--- src/rtl/puf_response_collector_if.sv ---
// Host-side handshake bundle for the PUF response collector:
// start/challenge request, busy status and the valid/ready response transfer.
interface puf_response_collector_if;
    logic       start;
    logic [4:0] chal_base;
    logic       busy;
    logic [7:0] resp;
    logic       resp_valid;
    logic       resp_ready;

    modport master (
        output start, chal_base, resp_ready,
        input  busy, resp, resp_valid
    );

    modport slave (
        input  start, chal_base, resp_ready,
        output busy, resp, resp_valid
    );
endinterface

--- src/rtl/puf_response_collector.sv ---
// Ring-oscillator PUF collector: races banks A and B once per challenge and packs eight compare bits.
// Optional PUF_TIE_FLAG_EN adds tie_mask output flagging bits that came from equal counts.
module puf_response_collector #(
    parameter int unsigned WINDOW = 255,
    parameter int unsigned SETTLE = 2
) (
    input  logic                      clk,
    input  logic                      rst_n,  // active-high despite the name
    puf_response_collector_if.slave   host,
    input  logic [7:0]                cnt_a,
    input  logic [7:0]                cnt_b,
    output logic                      cnt_clr,
    output logic                      cnt_en,
    output logic [4:0]                chal
`ifdef PUF_TIE_FLAG_EN
    ,
    output logic [7:0]                tie_mask
`endif
);

    localparam logic [7:0] WIN_LOAD    = 8'(WINDOW - 1);
    localparam logic [7:0] SETTLE_LOAD = 8'(SETTLE - 1);

    typedef enum logic [2:0] {
        IDLE,
        CLEAR,
        COUNT,
        WAIT,
        COMPARE,
        DONE
    } state_t;

    state_t     state_q, state_d;
    logic [4:0] chal_q, chal_d;
    logic [2:0] idx_q, idx_d;
    logic [7:0] timer_q, timer_d;
    logic [7:0] resp_q, resp_d;
    logic       resp_valid_q, resp_valid_d;
    logic       busy_q, busy_d;
    logic       cnt_en_q, cnt_en_d;
    logic       cnt_clr_q, cnt_clr_d;
    logic [7:0] tie_q, tie_d;

    always_comb begin
        state_d      = state_q;
        chal_d       = chal_q;
        idx_d        = idx_q;
        timer_d      = timer_q;
        resp_d       = resp_q;
        resp_valid_d = resp_valid_q;
        busy_d       = busy_q;
        cnt_en_d     = cnt_en_q;
        cnt_clr_d    = cnt_clr_q;
        tie_d        = tie_q;

        case (state_q)
            IDLE: begin
                if (host.start) begin
                    chal_d    = host.chal_base;
                    idx_d     = 3'd0;
                    resp_d    = 8'd0;
                    tie_d     = 8'd0;
                    busy_d    = 1'b1;
                    cnt_clr_d = 1'b1;
                    state_d   = CLEAR;
                end
            end
            CLEAR: begin
                cnt_clr_d = 1'b0;
                cnt_en_d  = 1'b1;
                timer_d   = WIN_LOAD;
                state_d   = COUNT;
            end
            COUNT: begin
                if (timer_q == 8'd0) begin
                    cnt_en_d = 1'b0;
                    timer_d  = SETTLE_LOAD;
                    state_d  = WAIT;
                end else begin
                    timer_d = timer_q - 8'd1;
                end
            end
            WAIT: begin
                if (timer_q == 8'd0) begin
                    state_d = COMPARE;
                end else begin
                    timer_d = timer_q - 8'd1;
                end
            end
            COMPARE: begin
                // Strict greater-than: a tie resolves to 0.
                resp_d[idx_q] = (cnt_a > cnt_b);
                tie_d[idx_q]  = (cnt_a == cnt_b);
                if (idx_q == 3'd7) begin
                    resp_valid_d = 1'b1;
                    state_d      = DONE;
                end else begin
                    idx_d     = idx_q + 3'd1;
                    chal_d    = chal_q + 5'd1;
                    cnt_clr_d = 1'b1;
                    state_d   = CLEAR;
                end
            end
            DONE: begin
                if (host.resp_ready) begin
                    resp_valid_d = 1'b0;
                    busy_d       = 1'b0;
                    state_d      = IDLE;
                end
            end
            default: begin
                state_d = IDLE;
            end
        endcase
    end

    always_ff @(posedge clk or posedge rst_n) begin
        if (rst_n) begin
            state_q      <= IDLE;
            chal_q       <= 5'd0;
            idx_q        <= 3'd0;
            timer_q      <= 8'd0;
            resp_q       <= 8'd0;
            resp_valid_q <= 1'b0;
            busy_q       <= 1'b0;
            cnt_en_q     <= 1'b0;
            cnt_clr_q    <= 1'b0;
            tie_q        <= 8'd0;
        end else begin
            state_q      <= state_d;
            chal_q       <= chal_d;
            idx_q        <= idx_d;
            timer_q      <= timer_d;
            resp_q       <= resp_d;
            resp_valid_q <= resp_valid_d;
            busy_q       <= busy_d;
            cnt_en_q     <= cnt_en_d;
            cnt_clr_q    <= cnt_clr_d;
            tie_q        <= tie_d;
        end
    end

    assign host.busy       = busy_q;
    assign host.resp       = resp_q;
    assign host.resp_valid = resp_valid_q;
    assign cnt_en          = cnt_en_q;
    assign cnt_clr         = cnt_clr_q;
    assign chal            = chal_q;

`ifdef PUF_TIE_FLAG_EN
    assign tie_mask = tie_q;
`else
    logic unused_tie;
    assign unused_tie = ^tie_q;
`endif

endmodule

--- src/flat_wrapper.sv ---
// flat-port wrapper written by rule: the top's interface ports become plain ports
module puf_response_collector_flat 
#(
    parameter int unsigned WINDOW = 255,
    parameter int unsigned SETTLE = 2
)
  (clk, rst_n, cnt_a, cnt_b, cnt_clr, cnt_en, chal, host_start, host_chal_base, host_resp_ready, host_busy, host_resp, host_resp_valid);
  puf_response_collector_if host_i ();
  input  logic clk;
  input  logic rst_n;
  input  logic [7:0] cnt_a;
  input  logic [7:0] cnt_b;
  output logic cnt_clr;
  output logic cnt_en;
  output logic [4:0] chal;
  input wire logic [$bits(host_i.start)-1:0] host_start;
  input wire logic [$bits(host_i.chal_base)-1:0] host_chal_base;
  input wire logic [$bits(host_i.resp_ready)-1:0] host_resp_ready;
  output wire logic [$bits(host_i.busy)-1:0] host_busy;
  output wire logic [$bits(host_i.resp)-1:0] host_resp;
  output wire logic [$bits(host_i.resp_valid)-1:0] host_resp_valid;
  assign host_i.start = host_start;
  assign host_i.chal_base = host_chal_base;
  assign host_i.resp_ready = host_resp_ready;
  assign host_busy = host_i.busy;
  assign host_resp = host_i.resp;
  assign host_resp_valid = host_i.resp_valid;
  puf_response_collector #(.WINDOW(WINDOW), .SETTLE(SETTLE)) u_core (.clk(clk), .rst_n(rst_n), .host(host_i), .cnt_a(cnt_a), .cnt_b(cnt_b), .cnt_clr(cnt_clr), .cnt_en(cnt_en), .chal(chal));
endmodule
--- config.mk ---
export PLATFORM = asap7
export DESIGN_NAME = puf_response_collector_flat
export DESIGN_NICKNAME = d
export VERILOG_FILES = /design/src/rtl/puf_response_collector_if.sv /design/src/rtl/puf_response_collector.sv /design/src/flat_wrapper.sv
export SDC_FILE = /design/constraint.sdc
export NUM_CORES = 1
export LEC_CHECK = 0
export BUFFER_PORTS_ARGS = -buffer_cell BUFx2_ASAP7_75t_R
export CORE_MARGIN = 0.5
export CORE_UTILIZATION = 39
export CORNER = BC
export DETAILED_ROUTE_END_ITERATION = 8
export GPL_ROUTABILITY_DRIVEN = 0
export PLACE_DENSITY = 0.72
export SYNTH_ARGS = -nofsm -noshare
export SYNTH_HDL_FRONTEND = slang
export SYNTH_SLANG_ARGS = --single-unit
--- constraint.sdc ---
# times in ps, capacitances in fF
create_clock -name clk -period 384 [get_ports clk]
set_clock_uncertainty 20 [all_clocks]
set_input_delay 96 -clock clk [delete_from_list [all_inputs] [get_ports clk]]
set_output_delay 96 -clock clk [all_outputs]
set_load 3 [all_outputs]
==> results of run 1 <==
## state kept, by name, summed over array words and instances, names as in the netlist
name / cells
u_core.chal: 5
u_core.cnt_clr: 1
u_core.cnt_en: 1
u_core.host.busy: 1
u_core.host.resp: 8
u_core.host.resp_valid: 1
u_core.idx_q: 3
u_core.state_q: 3
u_core.timer_q: 8
## final cells by class
| class | count | area [um2] |
|---|---|---|
| tie | 31 | 1.36 |
| timing repair buffer | 41 | 2.99 |
| clock inverter | 1 | 0.0729 |
| clock buffer | 7 | 0.773 |
| fill | 420 | 38.7 |
| tap | 64 | 1.87 |
| multi-input combinational | 138 | 15.4 |
| sequential | 31 | 11.8 |
| inverter | 42 | 1.84 |
## metrics by stage
step           cells  hold slack [ps]  utilization
5_1_grt          355             21.6        0.482
2_1_floorplan    248             18.2            -
3_3_place_gp     347             20.6        0.471
3_5_place_dp     347             20.9        0.471
6_report         355             20.4        0.482
4_1_cts          355             21.1        0.482
## layer usage
layer	GRT usage	up-vias	routed length (um)
M7	0	-	0
M6	0	0	0
M5	0.0206	0	13
M4	0.0239	22	54
M3	0.151	137	273
M2	0.184	1220	219
M1	-	880	-
## worst reg2reg max path: cells and delay by family, from the launching register on
kind,cells,stage delay [ps]
flip-flops,1,79
AO/OA/AOI/OAI,1,21
buffers and inverters,1,52
AND/OR/NAND/NOR,2,74
## logic make-up after synthesis
logic type      after synthesis  share of synthesized area
other cells                   1                    0.00149
buf+inv                      48                     0.0773
simple gates                 63                      0.210
xor+xnor                      8                     0.0441
compound gates               66                      0.263
flops                        31                      0.399
fa+ha+maj                     1                    0.00446
## worst min path at each step
stage,to,from,cells past startpoint,slack (ps)
floorplan,u_core.host.busy$_DFFE_PP0P_,u_core.host.busy$_DFFE_PP0P_,1,18
global placement,u_core.chal[4]$_DFFE_PP0P_,u_core.chal[4]$_DFFE_PP0P_,1,21
detailed placement,u_core.host.resp_valid$_DFFE_PP0P_,u_core.host.resp_valid$_DFFE_PP0P_,1,21
CTS,u_core.host.resp_valid$_DFFE_PP0P_,u_core.host.resp_valid$_DFFE_PP0P_,1,21
global route,u_core.host.resp_valid$_DFFE_PP0P_,u_core.host.resp_valid$_DFFE_PP0P_,1,22
finish,u_core.host.resp_valid$_DFFE_PP0P_,u_core.host.resp_valid$_DFFE_PP0P_,1,20
## layout by cell type, fill, tap and decap left out, types with 7 or more instances in the layout
cell type | Yosys | routed
INVx1 | 42 | 42
AO21x1 | 19 | 19
DFFASRHQNx1 | 31 | 31
OR3x1 | 10 | 10
XNOR2x2 | 7 | 7
BUFx2 | 6 | 46
OA21x2 | 10 | 10
TIEHIx1 | 1 | 31
AND3x1 | 8 | 8
AND2x2 | 12 | 12
NAND2x1 | 8 | 8
## power breakdown
part / leakage [nW] / switching (W) / internal [W]
logic: 15.9 / 0.0000160 / 0.0000142
registers: 3.47 / 0 / 0.0000803
clock network: 0.647 / 0.0000438 / 0.0000481
==> results.md, run 1 <==
* Top_reg_cell synth: DFFASRHQNx1
* Fin area at between 30 and 40 um2
* Peak Freq at between 4 and 5 GHz
* Share of cells above drive strength 1 at 0.347
* Initial drt markers at ~70
* Synth Register Bits at 31
* Area after DPL at roughly 35 um2
* Pre-CTS WS at ~100 ps
* Synth cell count leaders: INVx1, DFFASRHQNx1, AO21x1, AND2x2
* Leakage at about 20 nW
* Starting Density at 0.394
* HP Class: reg2reg
* Synth async-reset ratio at 1.00
* Final worst slack at ~130 ps
* Port Buffers at between 40 and 50
* Worst Setup Start Kind: flip-flop
* Worst VDD drop at ~1.4 mV
* Count leader, synth: INVx1
* Hold-fix buffers at CTS at 0
* Core region area at roughly 75 um2
* # DRC at 0
* Crit. Startpoint: u_core.state_q[2]$_DFFE_PP0P_
* CP max FO at 14
* Minimum clock period at ~250 ps
* Reg2reg start: u_core.state_q[2]$_DFFE_PP0P_
* Cts bufs inserted at 5
* TritonCTS clock tree: built
* Worst path buffer plus inverter count at 1
* Synth Cell Area at 29.4 um2
* Clock sinks at 31
* Area leader, netlist: DFFASRHQNx1
* Hpwl dp at between 400 and 500 um
* Post-DR vias/cell at 6.36
* Vias at 2259
* Maximum capacitance violations at 0
* R2r endpoint: u_core.host.resp[7]$_DFFE_PP0P_
* Pwr per Cell Area at between 5000 and 6000 nW/um2
* Ys Warns at 1
* Worst path cell trace: INVx1 -> OR3x1 -> AND2x2 -> AO32x1
* Synth Instances at ~220
* WL final at 561 um
* PostCTS Resize Cnt at 0
* Crit-path leading delay family: flip-flops
* Worst-Margin Slew at ~200 ps
* Synth top area share at 0.399
* CP arrival at around 260 ps
* Total GRT Usage at 0.0777
* Critical path's slowest cell: DFFASRHQNx1
* Die area at between 90 and 100 um2
* Design Power at 0.000202 W
* Clock Pin Slew Worst Setup and Hold Paths at between 20 and 25 ps
* Layout Nets at 315
* Max Slew Vio Count at 0
* Post-synthesis sequential area ratio at 0.399
* Slew margin rel. at 0.374
* Setup Fix Bufs, Post-CTS at 0
* Status: completed
* Die Y at 9.69 um
* Worst-Skew Late Latency at 37 ps
* # setup viols final at 0
* Crit path largest cell delay at just under 80 ps
* Num rows at 32
* Layout area overhead at 22.4%
* R2R Setup Slk at around 130 ps
* Setup TNS at 0 ps
* Area contributors post-synth: DFFASRHQNx1, INVx1, AO21x1, XNOR2x2, AND2x2
* Worst Setup EP: u_core.host.resp[7]$_DFFE_PP0P_
* CP required at roughly 400 ps
* Max clock buf depth at 2
* CTS root buf: BUFx2
* Top Ports at 42
* H-tree lvl count at 2
* Fin. Hold Viols at 0
* Largest net degree at the start of global routing at 32
* Die span in x at just under 10 um
* First-pass GRT wire length at between 900 and 1000 um
* Drt pass-1 iters at 3
* Critical path capture point type: flip-flop
* Avg WL per Cell at between 1.5 and 2 um
* GR Overflow Total at 0
* Final period utilization at 0.649
* CP Depth at 4
* R2R depth at 4
* Count of different cell masters after synthesis at 37
* Critical path class: reg2reg
* Ant. Diodes at 0
* Syn Area/Cell at approximately 0.13 um2
* Vias in the first global route at 2096
* RSZ-0062 raised after global routing: no
* Final ANT Viol Nets at 0
Note: power is estimated with default switching activity, not from simulation.
==> run 2, diff against run 1 <==
==> constraint.sdc (replaced) <==
# times in ps, capacitances in fF
create_clock -name clk -period 240 [get_ports clk]
set_clock_uncertainty 20 [all_clocks]
set_input_delay 60 -clock clk [delete_from_list [all_inputs] [get_ports clk]]
set_output_delay 60 -clock clk [all_outputs]
set_load 3 [all_outputs]
==> results.md, run 2 (synthesized netlist as in run 1, its figures left out) <==
* Hpwl dp at 431 um (+4.1%)
* R2r endpoint: u_core.timer_q[1]$_DFFE_PP0P_
* Pwr per Cell Area at 7380 nW/um2 (+31%)
* RSZ-0062 raised after global routing: no
* Worst Setup EP: u_core.timer_q[1]$_DFFE_PP0P_
* Drt pass-1 iters at 3 (unchanged)
* Wire length on M2 at 225 um (+2.7%)
* GR Overflow Total at 0 (unchanged)
* Max clock buf depth at 2 (unchanged)
* Worst VDD drop at 1.49 mV (+5.6%)
* Starting Density at 0.394 (unchanged)
* R2R Setup Slk at 25 ps (-110 ps)
* Final Core Density at 0.496 (+0.0133)
* PostCTS Resize Cnt at 0 (unchanged)
* Final period utilization at 0.896 (+0.247)
* CP max FO at 6 (-8)
* WL final at 561 um (unchanged)
* # DRC at 0 (unchanged)
* Fin cells at 369 (+3.9%)
* HP Class: in2reg
* TritonCTS clock tree: built
* Clock Pin Slew Worst Setup and Hold Paths at 20 ps (-3 ps)
* Layout area overhead at 25.7%
* Worst-Skew Late Latency at 36 ps (about the same)
* Post-Place Cells at 363 (+4.6%)
* Fin area at 37.0 um2 (+2.8%)
* Ant. Diodes at 0 (unchanged)
* Die Y at 9.69 um (unchanged)
* Vias in the first global route at 2168 (+3.4%)
* Largest net degree at the start of global routing at 32 (unchanged)
* Setup TNS at 0 ps (unchanged)
* Clock sinks at 31 (unchanged)
* R2R depth at 5 (+1)
* Die span in x at 9.69 um (unchanged)
* Worst Setup Start Kind: flip-flop
* Core region area at 74.6 um2 (unchanged)
* Hold-fix buffers at CTS at 0 (unchanged)
* Peak Freq at 4.65 GHz (+16%)
* Fill cells at 412 (-1.9%)
* H-tree lvl count at 2 (unchanged)
* Area after DPL at 36.6 um2 (+4.0%)
* Most frequent cells in the layout: BUFx2, INVx1, DFFASRHQNx1, TIEHIx1, AO21x1
* Max Slew Vio Count at 0 (unchanged)
* Share of cells above drive strength 1 at 0.377 (+0.0300)
* CP required at 244 ps (-154 ps)
* Cts bufs inserted at 5 (unchanged)
* # setup viols final at 0 (unchanged)
* Critical path capture point type: flip-flop
* Initial drt markers at 50 (-30%)
* Post-DR vias/cell at 6.30 (-1.0%)
* Fin. Hold Viols at 0 (unchanged)
* Setup Fix Bufs, Post-CTS at 0 (unchanged)
* Slew margin rel. at 0.770 (+0.396)
* Status: completed
* Avg WL per Cell at 1.52 um (-3.8%)
* M3 wire length at 274 um (+0.37%)
* First-pass GRT wire length at 946 um (+3.2%)
* Maximum capacitance violations at 0 (unchanged)
* Worst-Margin Slew at 73.6 ps (-127 ps)
* Routed wl M4 at 48 um (-11%)
* Port Buffers at 41 (unchanged)
* Num rows at 32 (unchanged)
* Die area at 93.8 um2 (unchanged)
* Top Ports at 42 (unchanged)
* CTS root buf: BUFx2
* Layout Nets at 331 (+5.1%)
* Minimum clock period at 215 ps (-34.2 ps)
* Critical path class: reg2reg
* Crit. Startpoint: u_core.timer_q[2]$_DFFE_PP0P_
* Most common cell after layout, fill and taps aside: BUFx2
* Design Power at 0.000273 W (+35%)
* Vias at 2324 (+2.9%)
* Total GRT Usage at 0.0806 (+0.00294)
* Final ANT Viol Nets at 0 (unchanged)
* Leakage at 21.7 nW (+8.4%)
* Reg2reg start: u_core.timer_q[2]$_DFFE_PP0P_
* CP arrival at 219 ps (-44 ps)
## run 2: changes by cell type in the layout (fill, tap and decap cells not counted), sizes merged
cell  before  now
INV       43   42
BUF       48   63
## run 2: critical path: stages, from the launching register on
cell and delay [ps]:
DFFASRHQNx1 51, AND5x2 34, AND4x2 35, AOI211x1 28, AND2x2 24, OAI21x1 9
## run 2: metal layers
layer | vias to the layer above | share of wire | global-route usage
M7 | - | 0 | 0
M6 | 0 | 0 | 0
M5 | 0 | 0.023 | 0.0225
M4 | 25 | 0.086 | 0.0257
M3 | 126 | 0.49 | 0.157
M2 | 1263 | 0.40 | 0.188
M1 | 910 | - | -
## run 2: area by class of cell
type	count	area (um2)	area share
multi-input cells	138	15.4	0.415
flip-flops and latches	31	11.8	0.318
repair buffers	57	4.39	0.119
well taps	64	1.87	0.0505
inverters	42	1.84	0.0497
tie cells	31	1.36	0.0367
clock buffers	6	0.437	0.0118
## run 2: worst min path at each step
stage / cells past startpoint / end / startpoint
after floorplan: 1 / u_core.host.busy$_DFFE_PP0P_ / u_core.host.busy$_DFFE_PP0P_
after global placement: 1 / u_core.host.resp_valid$_DFFE_PP0P_ / u_core.host.resp_valid$_DFFE_PP0P_
after detailed placement: 1 / u_core.host.resp_valid$_DFFE_PP0P_ / u_core.host.resp_valid$_DFFE_PP0P_
after CTS: 3 / u_core.chal[4]$_DFFE_PP0P_ / host_chal_base[4]
after global routing: 3 / u_core.chal[4]$_DFFE_PP0P_ / host_chal_base[4]
final: 3 / u_core.chal[4]$_DFFE_PP0P_ / host_chal_base[4]
## run 2: power by group
| part | switching [W] | internal (W) | total [W] |
|---|---|---|---|
| registers | 0 | 0.000129 | 0.000129 |
| clock network | 0.0000607 | 0.0000335 | 0.0000941 |
| logic | 0.0000259 | 0.0000244 | 0.0000503 |
| total | 0.0000866 | 0.000186 | 0.000273 |
## run 2: stage by stage
stage | setup slack [ps] | hold slack [ps]
2_1_floorplan | 20.5 | 18.2
3_3_place_gp | 5.41 | 19.4
3_5_place_dp | 3.85 | 19.5
4_1_cts | 24.7 | 16.7
5_1_grt | 19.4 | 16.0
6_report | 25.0 | 16.9
==> run 3, diff against run 2 <==
--- a/config.mk
+++ b/config.mk
@@ -6,6 +6,7 @@
 export NUM_CORES = 1
 export LEC_CHECK = 0
 export BUFFER_PORTS_ARGS = -buffer_cell BUFx2_ASAP7_75t_R
+export CORE_ASPECT_RATIO = 0.8
 export CORE_MARGIN = 0.5
 export CORE_UTILIZATION = 39
 export CORNER = BC
==> constraint.sdc (replaced) <==
# times in ps, capacitances in fF
create_clock -name clk -period 240 [get_ports clk]
set_clock_uncertainty 20 [all_clocks]
set_input_delay 24 -clock clk [delete_from_list [all_inputs] [get_ports clk]]
set_output_delay 24 -clock clk [all_outputs]
set_load 3 [all_outputs]
==> results.md, run 3 (synthesized netlist as in run 1, its figures left out) <==
* GR Overflow Total at 0 (unchanged)
* Failing checks: negative hold slack
* Share of cells above drive strength 1 at 0.387 (+0.0100)
* Critical path capture point type: flip-flop
* Most common cell after layout, fill and taps aside: BUFx2
* Avg WL per Cell at 1.59 um (+4.4%)
* Reg area at 11.8 um2 (unchanged)
* Sequential power share at 0.411 (-0.060)
* Area taken by multi-input logic gates at 15.4 um2 (unchanged)
* # DRC at 0 (unchanged)
* TritonCTS clock tree: built
* Port Buffers at 41 (unchanged)
* R2R depth at 5 (unchanged)
* Final period utilization at 0.917 (+0.0209)
* Final hold slack at -2.77 ps (-19.7 ps)
* Pwr per Cell Area at 8400 nW/um2 (+14%)
* Worst-Margin Slew at 82.8 ps (+9.17 ps)
* WL final at 581 um (+3.6%)
* Design Power at 0.000312 W (+14%)
* Max Slew Vio Count at 0 (unchanged)
* Peak Freq at 4.54 GHz (-2.3%)
* H-tree lvl count at 2 (unchanged)
* CP required at 243 ps (about the same)
* HP Class: in2async
* Num rows at 28 (-13%)
* Worst VDD drop at 2.30 mV (+54%)
* Status: complete, but fails checks
* Die span in x at 10.7 um (+11%)
* Worst Setup Start Kind: flip-flop
* Critical path class: reg2reg
* Max clock buf depth at 2 (unchanged)
* Worst-Skew Late Latency at 37 ps (about the same)
* Logic pwr share at 0.167 (-0.017)
* Total GRT Usage at 0.0800 (-0.000636)
* Core region area at 73.1 um2 (-2.1%)
* Layout area overhead at 26.4%
* Vias at 2380 (+2.4%)
* First-pass GRT wire length at 963 um (+1.8%)
* Worst Setup EP: u_core.chal[2]$_DFFE_PP0P_
* Top Ports at 42 (unchanged)
* CP arrival at 223 ps (+5 ps)
* Crit. Startpoint: u_core.state_q[1]$_DFFE_PP0P_
* Sw Pwr at 0.0000919 W (+6.1%)
* Hpwl dp at 444 um (+3.2%)
* Final ANT Viol Nets at 0 (unchanged)
* Net Sw Frac at 0.294 (-0.0230)
* Starting Density at 0.403 (+0.00849)
* Clock share of power at 0.422 (+0.077)
* PostCTS Resize Cnt at 0 (unchanged)
* CP max FO at 8 (+2)
* Drt pass-1 iters at 3 (unchanged)
* Internal power at 0.000220 W (+18%)
* R2R Setup Slk at 20 ps (-5 ps)
* Most frequent cells in the layout: BUFx2, INVx1, DFFASRHQNx1, TIEHIx1, AO21x1
* Clock sinks at 31 (unchanged)
* CTS root buf: BUFx2
* Clock Pin Slew Worst Setup and Hold Paths at 22 ps (about the same)
* Cts bufs inserted at 5 (unchanged)
* Area after DPL at 35.8 um2 (-2.1%)
* Fill cells at 411 (-0.24%)
* Ant. Diodes at 0 (unchanged)
* Die Y at 8.77 um (-9.5%)
* Reg2reg start: u_core.state_q[1]$_DFFE_PP0P_
* Largest net degree at the start of global routing at 32 (unchanged)
* Fin. Hold Viols at 5 (+5)
* # setup viols final at 0 (unchanged)
* RSZ-0062 raised after global routing: no
* Vias in the first global route at 2239 (+3.3%)
* Post-DR vias/cell at 6.50 (+3.2%)
* Maximum capacitance violations at 0 (unchanged)
* Slew margin rel. at 0.741 (-0.0287)
* Setup TNS at 0 ps (unchanged)
* Fin area at 37.2 um2 (+0.55%)
* R2r endpoint: u_core.chal[2]$_DFFE_PP0P_
* Initial drt markers at 82 (+64%)
* Layout Nets at 334 (+0.91%)
* Minimum clock period at 220 ps (+5.01 ps)
* Die area at 93.9 um2 (+0.11%)
* Leakage at 21.6 nW (-0.42%)
-- run 3: per-layer routing --
metal | part of all wire | wire length, um | GRT usage
M7 | 0 | 0 | 0
M6 | 0 | 0 | 0
M4 | 0.11 | 65 | 0.0260
M3 | 0.45 | 263 | 0.139
M2 | 0.40 | 235 | 0.209
M5 | 0.028 | 16 | 0.0200
-- run 3: worst max-delay path, stage by stage (launching register included) --
cell and delay [ps]:
DFFASRHQNx1 52, NAND2x2 16, OR5x1 48, NAND2x2 24, OA21x2 21, OA222x2 24
-- run 3: worst min-delay path by stage --
stage	to	slack, ps	cells after the start
2_1_floorplan	u_core.chal[4]$_DFFE_PP0P_	8	2
3_3_place_gp	u_core.chal[4]$_DFFE_PP0P_	20	1
3_5_place_dp	u_core.host.busy$_DFFE_PP0P_	20	1
4_1_cts	u_core.state_q[2]$_DFFE_PP0P_	1	4
5_1_grt	u_core.state_q[2]$_DFFE_PP0P_	1	4
6_report	u_core.chal[1]$_DFFE_PP0P_	-3	4
-- run 3: final cells by class --
class,count,area share
multi-input combinational,138,0.413
sequential,31,0.316
timing repair buffer,60,0.122
inverter,42,0.0494
tap,56,0.0439
tie,31,0.0365
clock buffer,8,0.0200
-- run 3: power by group through the flow --
stage / clock network [W] / logic, W / registers, W
floorplan: 0 / 0.0000329 / 0.000133
global placement: 0 / 0.0000484 / 0.000133
detailed placement: 0 / 0.0000486 / 0.000133
CTS: 0.000133 / 0.0000519 / 0.000128
global route: 0.000138 / 0.0000548 / 0.000128
finish: 0.000132 / 0.0000520 / 0.000128
-- run 3: what timing repair did --
item / CTS / global route
setup buffers: 0 / 0
endpoints found under the hold margin: 38 / 0
hold buffers: 9 / 0
-- run 3: per-stage QoR --
step,setup slack [ps],utilization,instances
global placement,29.4,0.490,349
detailed placement,25.9,0.490,349
CTS,21.2,0.509,366
finish,20.0,0.509,366
global route,16.1,0.509,366
floorplan,22.0,-,248
